--- config.mk ---
export PLATFORM = asap7
export DESIGN_NAME = alu_op_sequencer
export DESIGN_NICKNAME = d
export VERILOG_FILES = /design/src/rtl/alu_op_sequencer.sv
export SDC_FILE = /design/constraint.sdc
export NUM_CORES = 1
export LEC_CHECK = 0
export BUFFER_PORTS_ARGS = -buffer_cell BUFx2_ASAP7_75t_R
export CAP_MARGIN = 20
export CORE_MARGIN = 0.5
export CORE_UTILIZATION = 57
export CORNER = WC
export DETAILED_ROUTE_END_ITERATION = 7
export PLACE_DENSITY_LB_ADDON = 0.15
export SETUP_SLACK_MARGIN = 2.0
export SYNTH_ARGS = -nofsm -noshare
export SYNTH_HDL_FRONTEND = slang
export SYNTH_SLANG_ARGS = --single-unit
--- constraint.sdc ---
# times in ps, capacitances in fF
create_clock -name clk -period 560 [get_ports clk]
set_input_delay 112 -clock clk [delete_from_list [all_inputs] [get_ports clk]]
set_output_delay 112 -clock clk [all_outputs]
set_load 10 [all_outputs]
--- src/rtl/alu_op_sequencer.sv ---
// alu_op_sequencer: single-issue command/operand stage in front of a 4-bit ALU.
// It accepts register-addressed commands, reads operands from an internal
// register file, drives the ALU inputs for one cycle, captures the result and
// flags, writes the result back and returns a response over valid/ready.
// Optional feature macro: ALU_SEQ_OVF_EN adds the rsp_ovf output (signed overflow
// for ADD/SUB).
module alu_op_sequencer #(
    parameter int unsigned  DATA_W   = 4,
    parameter int unsigned  NUM_REGS = 4,
    localparam int unsigned RW       = $clog2(NUM_REGS)
) (
    input  logic              clk,
    input  logic              rst,
    input  logic              cmd_valid,
    output logic              cmd_ready,
    input  logic [2:0]        cmd_op,
    input  logic [RW-1:0]     cmd_dst,
    input  logic [RW-1:0]     cmd_srca,
    input  logic [RW-1:0]     cmd_srcb,
    input  logic [DATA_W-1:0] cmd_imm,
    output logic [DATA_W-1:0] alu_a,
    output logic [DATA_W-1:0] alu_b,
    output logic [2:0]        alu_sel,
    input  logic [DATA_W-1:0] alu_out,
    input  logic              alu_carry,
    input  logic              alu_zero,
    output logic              rsp_valid,
    input  logic              rsp_ready,
    output logic [DATA_W-1:0] rsp_data,
    output logic              rsp_carry,
    output logic              rsp_zero,
`ifdef ALU_SEQ_OVF_EN
    output logic              rsp_ovf,
`endif
    input  logic [RW-1:0]     dbg_addr,
    output logic [DATA_W-1:0] dbg_data
);

    localparam int unsigned MSB      = DATA_W - 1;
    localparam logic [2:0]  OP_ADD   = 3'b000;
    localparam logic [2:0]  OP_SUB   = 3'b001;
    localparam logic [2:0]  OP_LOAD  = 3'b110;
    localparam logic [2:0]  OP_NOP   = 3'b111;
    localparam logic [2:0]  SEL_IDLE = 3'b111;

    typedef enum logic [1:0] {
        S_IDLE = 2'd0,
        S_EXEC = 2'd1,
        S_RESP = 2'd2
    } state_t;

    state_t              state_q, state_d;
    logic [2:0]          op_q;
    logic [RW-1:0]       dst_q;
    logic [DATA_W-1:0]   imm_q;
    logic [DATA_W-1:0]   opa_q;
    logic [DATA_W-1:0]   opb_q;
    logic [2:0]          sel_q;
    logic [DATA_W-1:0]   regs_q [NUM_REGS];
    logic                rsp_valid_q;
    logic [DATA_W-1:0]   rsp_data_q;
    logic                rsp_carry_q;
    logic                rsp_zero_q;

    logic                accept_c;
    logic                exec_c;
    logic                rsp_done_c;
    logic [DATA_W-1:0]   cap_data_c;
    logic                cap_carry_c;
    logic                cap_zero_c;
    logic                wr_en_c;

    // State register
    always_ff @(posedge clk) begin
        if (rst) begin
            state_q <= S_IDLE;
        end else begin
            state_q <= state_d;
        end
    end

    // Next-state logic: IDLE -> EXEC -> RESP -> IDLE
    always_comb begin
        state_d = state_q;
        case (state_q)
            S_IDLE:  if (cmd_valid) state_d = S_EXEC;
            S_EXEC:  state_d = S_RESP;
            S_RESP:  if (rsp_ready) state_d = S_IDLE;
            default: state_d = S_IDLE;
        endcase
    end

    // State-decoded controls; cmd_ready is a pure decode of the state register
    always_comb begin
        cmd_ready  = 1'b0;
        accept_c   = 1'b0;
        exec_c     = 1'b0;
        rsp_done_c = 1'b0;
        case (state_q)
            S_IDLE: begin
                cmd_ready = 1'b1;
                accept_c  = cmd_valid;
            end
            S_EXEC:  exec_c     = 1'b1;
            S_RESP:  rsp_done_c = rsp_ready;
            default: ;
        endcase
    end

    // Result selection at the end of EXEC: ALU result, immediate, or NOP constant
    always_comb begin
        cap_data_c  = alu_out;
        cap_carry_c = alu_carry;
        cap_zero_c  = alu_zero;
        wr_en_c     = exec_c;
        case (op_q)
            OP_LOAD: begin
                cap_data_c  = imm_q;
                cap_carry_c = 1'b0;
                cap_zero_c  = (imm_q == '0);
            end
            OP_NOP: begin
                cap_data_c  = '0;
                cap_carry_c = 1'b0;
                cap_zero_c  = 1'b1;
                wr_en_c     = 1'b0;
            end
            default: ;
        endcase
    end

    // Command/operand latches; ALU select is live only during the EXEC cycle
    always_ff @(posedge clk) begin
        if (rst) begin
            op_q  <= OP_NOP;
            dst_q <= '0;
            imm_q <= '0;
            opa_q <= '0;
            opb_q <= '0;
            sel_q <= SEL_IDLE;
        end else if (accept_c) begin
            op_q  <= cmd_op;
            dst_q <= cmd_dst;
            imm_q <= cmd_imm;
            opa_q <= regs_q[cmd_srca];
            opb_q <= regs_q[cmd_srcb];
            sel_q <= (cmd_op == OP_LOAD) ? SEL_IDLE : cmd_op;
        end else begin
            sel_q <= SEL_IDLE;
        end
    end

    // Register file with write-back at the end of EXEC
    always_ff @(posedge clk) begin
        if (rst) begin
            for (int unsigned i = 0; i < NUM_REGS; i++) begin
                regs_q[i] <= '0;
            end
        end else if (wr_en_c) begin
            regs_q[dst_q] <= cap_data_c;
        end
    end

    // Response registers: load in EXEC, hold until the consumer takes them
    always_ff @(posedge clk) begin
        if (rst) begin
            rsp_valid_q <= 1'b0;
            rsp_data_q  <= '0;
            rsp_carry_q <= 1'b0;
            rsp_zero_q  <= 1'b0;
        end else if (exec_c) begin
            rsp_valid_q <= 1'b1;
            rsp_data_q  <= cap_data_c;
            rsp_carry_q <= cap_carry_c;
            rsp_zero_q  <= cap_zero_c;
        end else if (rsp_done_c) begin
            rsp_valid_q <= 1'b0;
        end
    end

`ifdef ALU_SEQ_OVF_EN
    logic ovf_c;
    logic rsp_ovf_q;

    // Two's-complement overflow for ADD/SUB from operand and result sign bits
    always_comb begin
        ovf_c = 1'b0;
        case (op_q)
            OP_ADD:  ovf_c = (opa_q[MSB] == opb_q[MSB]) && (alu_out[MSB] != opa_q[MSB]);
            OP_SUB:  ovf_c = (opa_q[MSB] != opb_q[MSB]) && (alu_out[MSB] != opa_q[MSB]);
            default: ovf_c = 1'b0;
        endcase
    end

    // Overflow flag captured alongside the other response fields
    always_ff @(posedge clk) begin
        if (rst) begin
            rsp_ovf_q <= 1'b0;
        end else if (exec_c) begin
            rsp_ovf_q <= ovf_c;
        end
    end

    assign rsp_ovf = rsp_ovf_q;
`endif

    assign alu_a     = opa_q;
    assign alu_b     = opb_q;
    assign alu_sel   = sel_q;
    assign rsp_valid = rsp_valid_q;
    assign rsp_data  = rsp_data_q;
    assign rsp_carry = rsp_carry_q;
    assign rsp_zero  = rsp_zero_q;
    assign dbg_data  = regs_q[dbg_addr];

endmodule
==> flow_summary.ini, run 1 <==
[clocking]
clk_pin_slew_worst_paths_ps = 67
cts_tree = done
root_buffer = BUFx2
cts_made_buffers = 5
postCtsSetupBuffers = 0
htreeDepth = 2
postCtsHoldBufs = 0
cts.sinks = 45
clock_latency_ps = 82
max-clock-path-buffers = 2
ctsResizeCount = 0

[detailed_routing]
vias = 2495
wl_um = 614
routedWlPerCell_um = 1.65
m4WireLength_um = 36
drt_pre_antenna_iters = 4
drc_errors = 0
viasPerCell = 6.73
ant_nets = 0
dr.first_iter.drc_count = 39
m3_wirelength_um = 317
m2_length_um = 241

[timing]
fmax_ghz = 2.03
setup-violations-final = 0
period_share = 0.878
fin_crit_ps = 492
grt_setup_unrepaired = false
slew_viol_final = 0
worst_pin_slew_ps = 211
whs_ps = 52.9
fin_tns_setup_ps = 0
hold_violations = 0
skew_ps = 7.84
slew_headroom = 0.340
setup_slack_ps = 68.2

[pwr]
vdd_drop_max_mv = 0.918
fin_total_pwr_mw = 0.154
p_leak_nw = 472
powerDensity_mw_per_mm2 = 3930

[yosys]
synth_ff_type = DFFHQNx1
synth-seq-area-share = 0.365
synth_most_common_cell = DFFHQNx1
synthTopCellsByCount = 45 x DFFHQNx1, 42 x INVx1, 33 x NAND2x1, 29 x OA211x2, 26 x AO21x1
syn_area_um2 = 35.9
synthArstFlopShare = 0
syn_inst = 278
synth.area.top_cells = DFFHQNx1 37%, OA211x2 9.4%, NAND2x1 8.0%
synth_cell_types = 31
synth-seq-cells = 45
ys_warn_count = 1
synth_largest_area_cell = DFFHQNx1
synth_top_area_share = 0.365
post_synth.cell_area_avg_um2 = 0.129
synth_fp_nets = 303

[grt]
grtUsageTotal = 0.0996
grt_max_degree = 19
grt_overflow_total = 0
grt_pass1_wl_um = 982
grt_pass1_vias = 2218

[finish]
n_antenna_cell = 0
fin_nets = 337
area_growth_pct = 9.50
regArea_um2 = 13.1
final_cells = 371
multi_input_area_um2 = 18.3
fillers = 373
drive_gt1_frac = 0.393

[worst_setup_path]
r2r_cells = 4
worstPathArrival_ps = 380
worstPathMaxFanout = 5
rr_endpoint = regs_q[0][2]$_SDFFCE_PN0P_
required_ps = 448
crit_type = reg2out
ff2ff_setup_slack_ps = 136
critPathLaunchType = flop
r2r-start = op_q[1]$_SDFFE_PP1P_
endpoint_kind = output pin

[status]
status = completed

[placement]
routabilityCongestion = 0.532
placed_cells = 363
dp_hpwl_um = 461
io_buffers = 47
dp_slack_ps = 110

[min_path]
min_path_type = in2reg
min_to = imm_q[2]$_SDFFE_PP0P_
worstHoldPathCells = 2
hp-start = cmd_imm[2]

[floorplanning]
rows = 29
fp.dieH_um = 8.94
pin_count = 48
dieArea_um2 = 79.9
start_util = 0.582
die_width_um = 8.94
core_um2 = 61.7

[job]
cap_violations = 0
-- critical path, stage by stage (launching register included) --
cell and delay (ps):
DFFHQNx1 128, NAND2x1 22, OA211x2 56, AO21x1 34
BUFx2 54
-- logic make-up (layout without fill, tap and decap cells) --
logic type | count (synthesis) | in the layout | synth area share
compound gates | 108 | 108 | 0.345
flops | 45 | 45 | 0.365
simple gates | 59 | 59 | 0.166
buf+inv | 66 | 101 | 0.124
-- worst max path at each step --
stage	from	to	depth (start not counted)
floorplan	dbg_addr[1]	dbg_data[1]	5
global placement	dbg_addr[1]	dbg_data[0]	5
detailed placement	dbg_addr[1]	dbg_data[0]	5
CTS	regs_q[3][2]$_DFFE_PP_	dbg_data[2]	4
global route	regs_q[3][0]$_DFFE_PP_	dbg_data[0]	4
finish	regs_q[3][2]$_DFFE_PP_	dbg_data[2]	4
-- power breakdown --
group | leakage [nW] | switching (mW) | internal, mW
Clock | 8.60 | 0.0235 | 0.0117
Combinational | 342 | 0.0226 | 0.0138
Sequential | 122 | 0.00321 | 0.0791
Total | 472 | 0.0493 | 0.105
-- sequential cells by signal, indices dropped and copies added, names as in the netlist --
register / count
regs_q: 16
alu_a: 4
alu_b: 4
imm_q: 4
rsp_data: 4
alu_sel: 3
op_q: 3
dst_q: 2
state_q: 2
rsp_carry: 1
rsp_valid: 1
rsp_zero: 1
-- per-stage QoR --
stage	cell area [um^2]	utilization
floorplan	35.9	-
global placement	38.7	0.627
detailed placement	38.7	0.627
CTS	39.3	0.637
global route	39.3	0.637
finish	39.3	0.637
-- layout make-up --
type                       instances  share of cell area
inverter                          43              0.0482
tap                               58              0.0430
multi-input combinational        167               0.466
clock buffer                       7              0.0141
timing repair buffer              50              0.0927
clock inverter                     1             0.00185
sequential                        45               0.334
-- per-layer routing --
| metal | vias up | part of all wire | GRT usage |
|---|---|---|---|
| M3 | 103 | 0.52 | 0.210 |
| M1 | 1022 | - | - |
| M4 | 31 | 0.059 | 0.0263 |
| M6 | 0 | 0 | 0 |
| M2 | 1339 | 0.39 | 0.215 |
| M7 | - | 0 | 0 |
| M5 | 0 | 0.031 | 0.0318 |
-- placed cells by master (no fill, tap or decap) --
cell / instances
INVx3: 1
INVx1: 42
BUFx2: 56
OA22x2: 4
OA21x2: 17
AND5x2: 1
NOR3x2: 1
AOI22x1: 3
AND4x1: 2
NAND2x1: 33
INVx2: 1
AO21x2: 4
AO221x1: 1
AOI21x1: 2
AND2x2: 2
OA31x2: 4
AO22x1: 6
DFFHQNx1: 45
OR5x1: 2
BUFx4f: 1
OR3x1: 7
AO21x1: 26
OR2x2: 1
OAI22x1: 4
NOR3x1: 4
OAI21x1: 8
AND3x1: 2
OR3x2: 1
NOR2x1: 3
OA211x2: 29
Power figures use the tool's default switching activity.
==> run 2, diff against run 1 <==
--- a/config.mk
+++ b/config.mk
@@ -8,7 +8,7 @@
 export BUFFER_PORTS_ARGS = -buffer_cell BUFx2_ASAP7_75t_R
 export CAP_MARGIN = 20
 export CORE_MARGIN = 0.5
-export CORE_UTILIZATION = 57
+export CORE_UTILIZATION = 51
 export CORNER = WC
 export DETAILED_ROUTE_END_ITERATION = 7
 export PLACE_DENSITY_LB_ADDON = 0.15
==> constraint.sdc (replaced) <==
# times in ps, capacitances in fF
create_clock -name clk -period 410 [get_ports clk]
set_input_delay 82 -clock clk [delete_from_list [all_inputs] [get_ports clk]]
set_output_delay 82 -clock clk [all_outputs]
set_load 10 [all_outputs]
==> run 2 against run 1 <==
  * Power up 36%
  * Core utilization down 3.0 points
  * Design area up 3.9%
  * Critical endpoint unchanged
  * Flip-flop and latch count unchanged
  * Clock skew up 0.37 ps
  * Global-route usage down 0.72 points
  * Count of clock-buffer cells in the layout unchanged
  * The flow now finishes with violations (negative setup slack)
  * Critical path depth unchanged
  * Non-clock buffer count up 17
  * Hold slack worse by 29 ps
  * First-iteration DRC count up 90%
  * Combinational power up 45%
==> flow_summary.ini, run 2 (synthesis gave the netlist of run 1 again) <==
[status]
status = complete, but fails checks
violations = negative setup slack

[worst_setup_path]
endpoint_kind = output pin
crit_type = reg2out
rr_endpoint = regs_q[0][1]$_SDFFCE_PN0P_
required_ps = 328
r2r_cells = 4
worstPathMaxFanout = 2
cp-startpoint = regs_q[3][2]$_DFFE_PP_
endpoint = dbg_data[2]
critPathLaunchType = flop
r2r-start = op_q[1]$_SDFFE_PP1P_
ff2ff_setup_slack_ps = 25
worstPathArrival_ps = 331

[floorplanning]
fp.dieH_um = 9.39
rows = 30
die_width_um = 9.39
dieArea_um2 = 88.2
pin_count = 48
start_util = 0.533
core_um2 = 67.4

[job]
cap_violations = 0

[detailed_routing]
m2_length_um = 251
routedWlPerCell_um = 1.61
dr.first_iter.drc_count = 74
drc_errors = 0
ant_nets = 0
vias = 2521
m3_wirelength_um = 323
drt_pre_antenna_iters = 3
m4WireLength_um = 33
wl_um = 628
viasPerCell = 6.48

[finish]
n_antenna_cell = 0
final_common_cell = BUFx2
layout_common_cells = 68 x BUFx2, 45 x DFFHQNx1, 42 x INVx1, 33 x NAND2x1, 29 x OA211x2
fin_nets = 354
largest_reg_flops = 16
drive_gt1_frac = 0.422
final_util = 0.606
regMostFlops = regs_q
area_growth_pct = 13.8

[clocking]
max-clock-path-buffers = 2
clk_pin_slew_worst_paths_ps = 60
cts_made_buffers = 5
clock_latency_ps = 81
cts_tree = done
htreeDepth = 2
cts.sinks = 45
root_buffer = BUFx2
postCtsHoldBufs = 0

[grt]
grtUsageTotal = 0.0925
grt_pass1_wl_um = 1040
grt_pass1_vias = 2372
grt_overflow_total = 0
grt_max_degree = 22

[timing]
skew_ps = 8.22
slew_viol_final = 0
worst_pin_slew_ps = 155
hold_violations = 0
period_share = 1.01
slew_headroom = 0.515
whs_ps = 23.5
fmax_ghz = 2.42
setup-violations-final = 3
grt_setup_unrepaired = true
fin_crit_ps = 413
fin_tns_setup_ps = -5.15
setup_slack_ps = -3.33

[pwr]
vdd_drop_max_mv = 1.22
p_leak_nw = 507
powerDensity_mw_per_mm2 = 5140
fin_total_pwr_mw = 0.210

[placement]
routabilityCongestion = 0.537
dp_hpwl_um = 483
io_buffers = 47

[min_path]
min_path_type = in2reg
-- run 2: power breakdown --
part           leakage [nW]  switching (mW)  internal, mW
combinational           378          0.0321        0.0208
clock                  7.54          0.0302        0.0151
sequential              122         0.00347         0.108
-- run 2: layer usage --
layer  vias up  share of wire  global-route usage
M7           -              0                   0
M6           0              0                   0
M5           0          0.032              0.0267
M4          31          0.053              0.0261
M3          96           0.51               0.190
M2        1339           0.40               0.205
M1        1055              -                   -
-- run 2: final cells by class --
cell class / instances / area [um^2]
fillers: 401 / 26.5
multi-input cells: 167 / 18.3
flip-flops and latches: 45 / 13.1
repair buffers: 67 / 5.19
inverters: 43 / 1.90
well taps: 60 / 1.75
clock buffers: 7 / 0.554
-- run 2: worst max-delay path: stages, from the launching register on --
cell and delay, ps:
DFFHQNx1 104, NAND2x1 17, OA211x2 54, AO21x1 38, BUFx6f 36
-- run 2: per-stage QoR --
stage	area, um^2	setup slack (ps)	cells
final	40.9	-3.33	389
after global placement	39.7	23.4	378
after floorplan	35.9	12.0	278
after detailed placement	39.7	21.0	378
after global routing	40.9	-13.8	389
after CTS	40.6	-3.53	386
-- run 2: worst min path at each step --
stage / cells past startpoint / startpoint / to
finish: 2 / rst / state_q[1]$_SDFFE_PP0P_
global route: 2 / cmd_imm[0] / imm_q[0]$_SDFFE_PP0P_
CTS: 2 / cmd_imm[2] / imm_q[2]$_SDFFE_PP0P_
detailed placement: 2 / alu_a[1]$_SDFFE_PP0P_ / alu_a[1]$_SDFFE_PP0P_
global placement: 2 / alu_b[3]$_SDFFE_PP0P_ / alu_b[3]$_SDFFE_PP0P_
floorplan: 1 / cmd_op[2] / alu_sel[0]$_SDFF_PP1_
-- run 2: timing repair --
action                     4_1_cts  5_1_grt
setup buffers                    1        3
pin swaps                        1        1
setup endpoints to repair        4        5
gates resized for setup         12        0
==> run 3, diff against run 2 <==
--- a/config.mk
+++ b/config.mk
@@ -12,6 +12,7 @@
 export CORNER = WC
 export DETAILED_ROUTE_END_ITERATION = 7
 export PLACE_DENSITY_LB_ADDON = 0.15
+export REMOVE_ABC_BUFFERS = 1
 export SETUP_SLACK_MARGIN = 2.0
 export SYNTH_ARGS = -nofsm -noshare
 export SYNTH_HDL_FRONTEND = slang
==> run 3 against run 2 <==
  * The run still ends with negative setup slack unresolved
  * Count of clock-buffer cells in the layout stayed put
  * Cell count stayed put
  * Die area stayed put
  * Clock power is 7.5% higher
  * Register-to-register slack better by 3 ps
  * Wire length is 4.5% higher
  * Core utilization hardly changed
  * Worst setup slack better by 1.7 ps
==> flow_summary.ini, run 3 (synthesis gave the netlist of run 1 again) <==
[finish]
layout_common_cells = 66 x BUFx2, 45 x DFFHQNx1, 42 x INVx1, 33 x NAND2x1, 29 x OA211x2
largest_reg_flops = 16
area_growth_pct = 13.8
regMostFlops = regs_q
drive_gt1_frac = 0.422
final_common_cell = BUFx2
n_antenna_cell = 0
fin_nets = 353
final_util = 0.607
final_area_um2 = 40.9

[clocking]
clock_latency_ps = 83
cts_made_buffers = 5
cts_tree = done
clk_pin_slew_worst_paths_ps = 65
max-clock-path-buffers = 2
cts.sinks = 45
postCtsHoldBufs = 0
root_buffer = BUFx2
htreeDepth = 2

[pwr]
powerDensity_mw_per_mm2 = 5240
p_leak_nw = 508
vdd_drop_max_mv = 1.32
fin_total_pwr_mw = 0.214

[timing]
setup-violations-final = 2
skew_ps = 8.98
slew_viol_final = 0
slew_headroom = 0.464
grt_setup_unrepaired = true
hold_violations = 0
fmax_ghz = 2.43
fin_crit_ps = 412
fin_tns_setup_ps = -1.97
worst_pin_slew_ps = 171
setup_slack_ps = -1.64
period_share = 1.00

[grt]
grt_pass1_vias = 2425
grt_pass1_wl_um = 1080
grtUsageTotal = 0.0961
grt_max_degree = 22
grt_overflow_total = 0

[placement]
io_buffers = 47
placed_cell_area_um2 = 39.8
routabilityCongestion = 0.536
dp_slack_ps = 21.0
dp_hpwl_um = 498

[status]
violations = negative setup slack
status = complete, but fails checks

[worst_setup_path]
worstPathMaxFanout = 2
required_ps = 328
ff2ff_setup_slack_ps = 28
crit_type = reg2out
endpoint_kind = output pin
worstPathArrival_ps = 330
critPathLaunchType = flop

[floorplanning]
core_um2 = 67.4
die_width_um = 9.39
fp.dieH_um = 9.39
start_util = 0.533
pin_count = 48
rows = 30
dieArea_um2 = 88.2

[detailed_routing]
ant_nets = 0
viasPerCell = 6.60
routedWlPerCell_um = 1.69
dr.first_iter.drc_count = 55
wl_um = 656
vias = 2569
drt_pre_antenna_iters = 2
drc_errors = 0

[job]
cap_violations = 0

[min_path]
min_path_type = in2reg
run 3: changes by cell type in the layout (fill, tap and decap cells not counted):
cell	change
BUFx2	-2
INVx3	+1
BUFx3	+1
run 3: path summary, 6_finish.rpt:
check | startpoint | end | depth (start not counted)
setup / recovery | regs_q[3][2]$_DFFE_PP_ | dbg_data[2] | 4
hold / removal | cmd_imm[3] | imm_q[3]$_SDFFE_PP0P_ | 2
setup reg to reg | op_q[1]$_SDFFE_PP1P_ | regs_q[0][1]$_SDFFCE_PN0P_ | 4
hold reg to reg | alu_b[2]$_SDFFE_PP0P_ | alu_b[2]$_SDFFE_PP0P_ | 2
run 3: cell type report:
type                       count  area [um^2]
timing repair buffer          66         5.13
clock inverter                 1       0.0729
multi-input combinational    167         18.3
clock buffer                   7        0.554
sequential                    45         13.1
inverter                      43         1.90
tap                           60         1.75
fill                         392         26.5
run 3: report_power, final:
group          total, mW  switching, mW  internal, mW
registers          0.112        0.00350         0.108
logic             0.0537         0.0325        0.0208
clock network     0.0487         0.0327        0.0160
run 3: through the flow:
step                      instances  hold slack (ps)
after floorplan                 255             73.3
after global placement          379             96.9
after detailed placement        379             96.4
after CTS                       388             19.3
after global routing            389             12.0
final                           389             20.2
run 3: timing repair:
item,4_1_cts,5_1_grt
resized for setup,12,0
endpoints found under the setup margin,5,4
pin swaps,5,0
setup buffers,1,1
run 3: worst max-delay path: stages (launching register included):
cell	delay (ps)
DFFHQNx1	100
NAND2x1	17
OA211x2	57
AO21x1	38
BUFx6f	36
run 3: layer usage:
| metal | wire (um) | track usage |
|---|---|---|
| M2 | 265 | 0.217 |
| M3 | 335 | 0.200 |
| M4 | 40 | 0.0243 |
| M5 | 15 | 0.0238 |
| M6 | 0 | 0 |
| M7 | 0 | 0 |
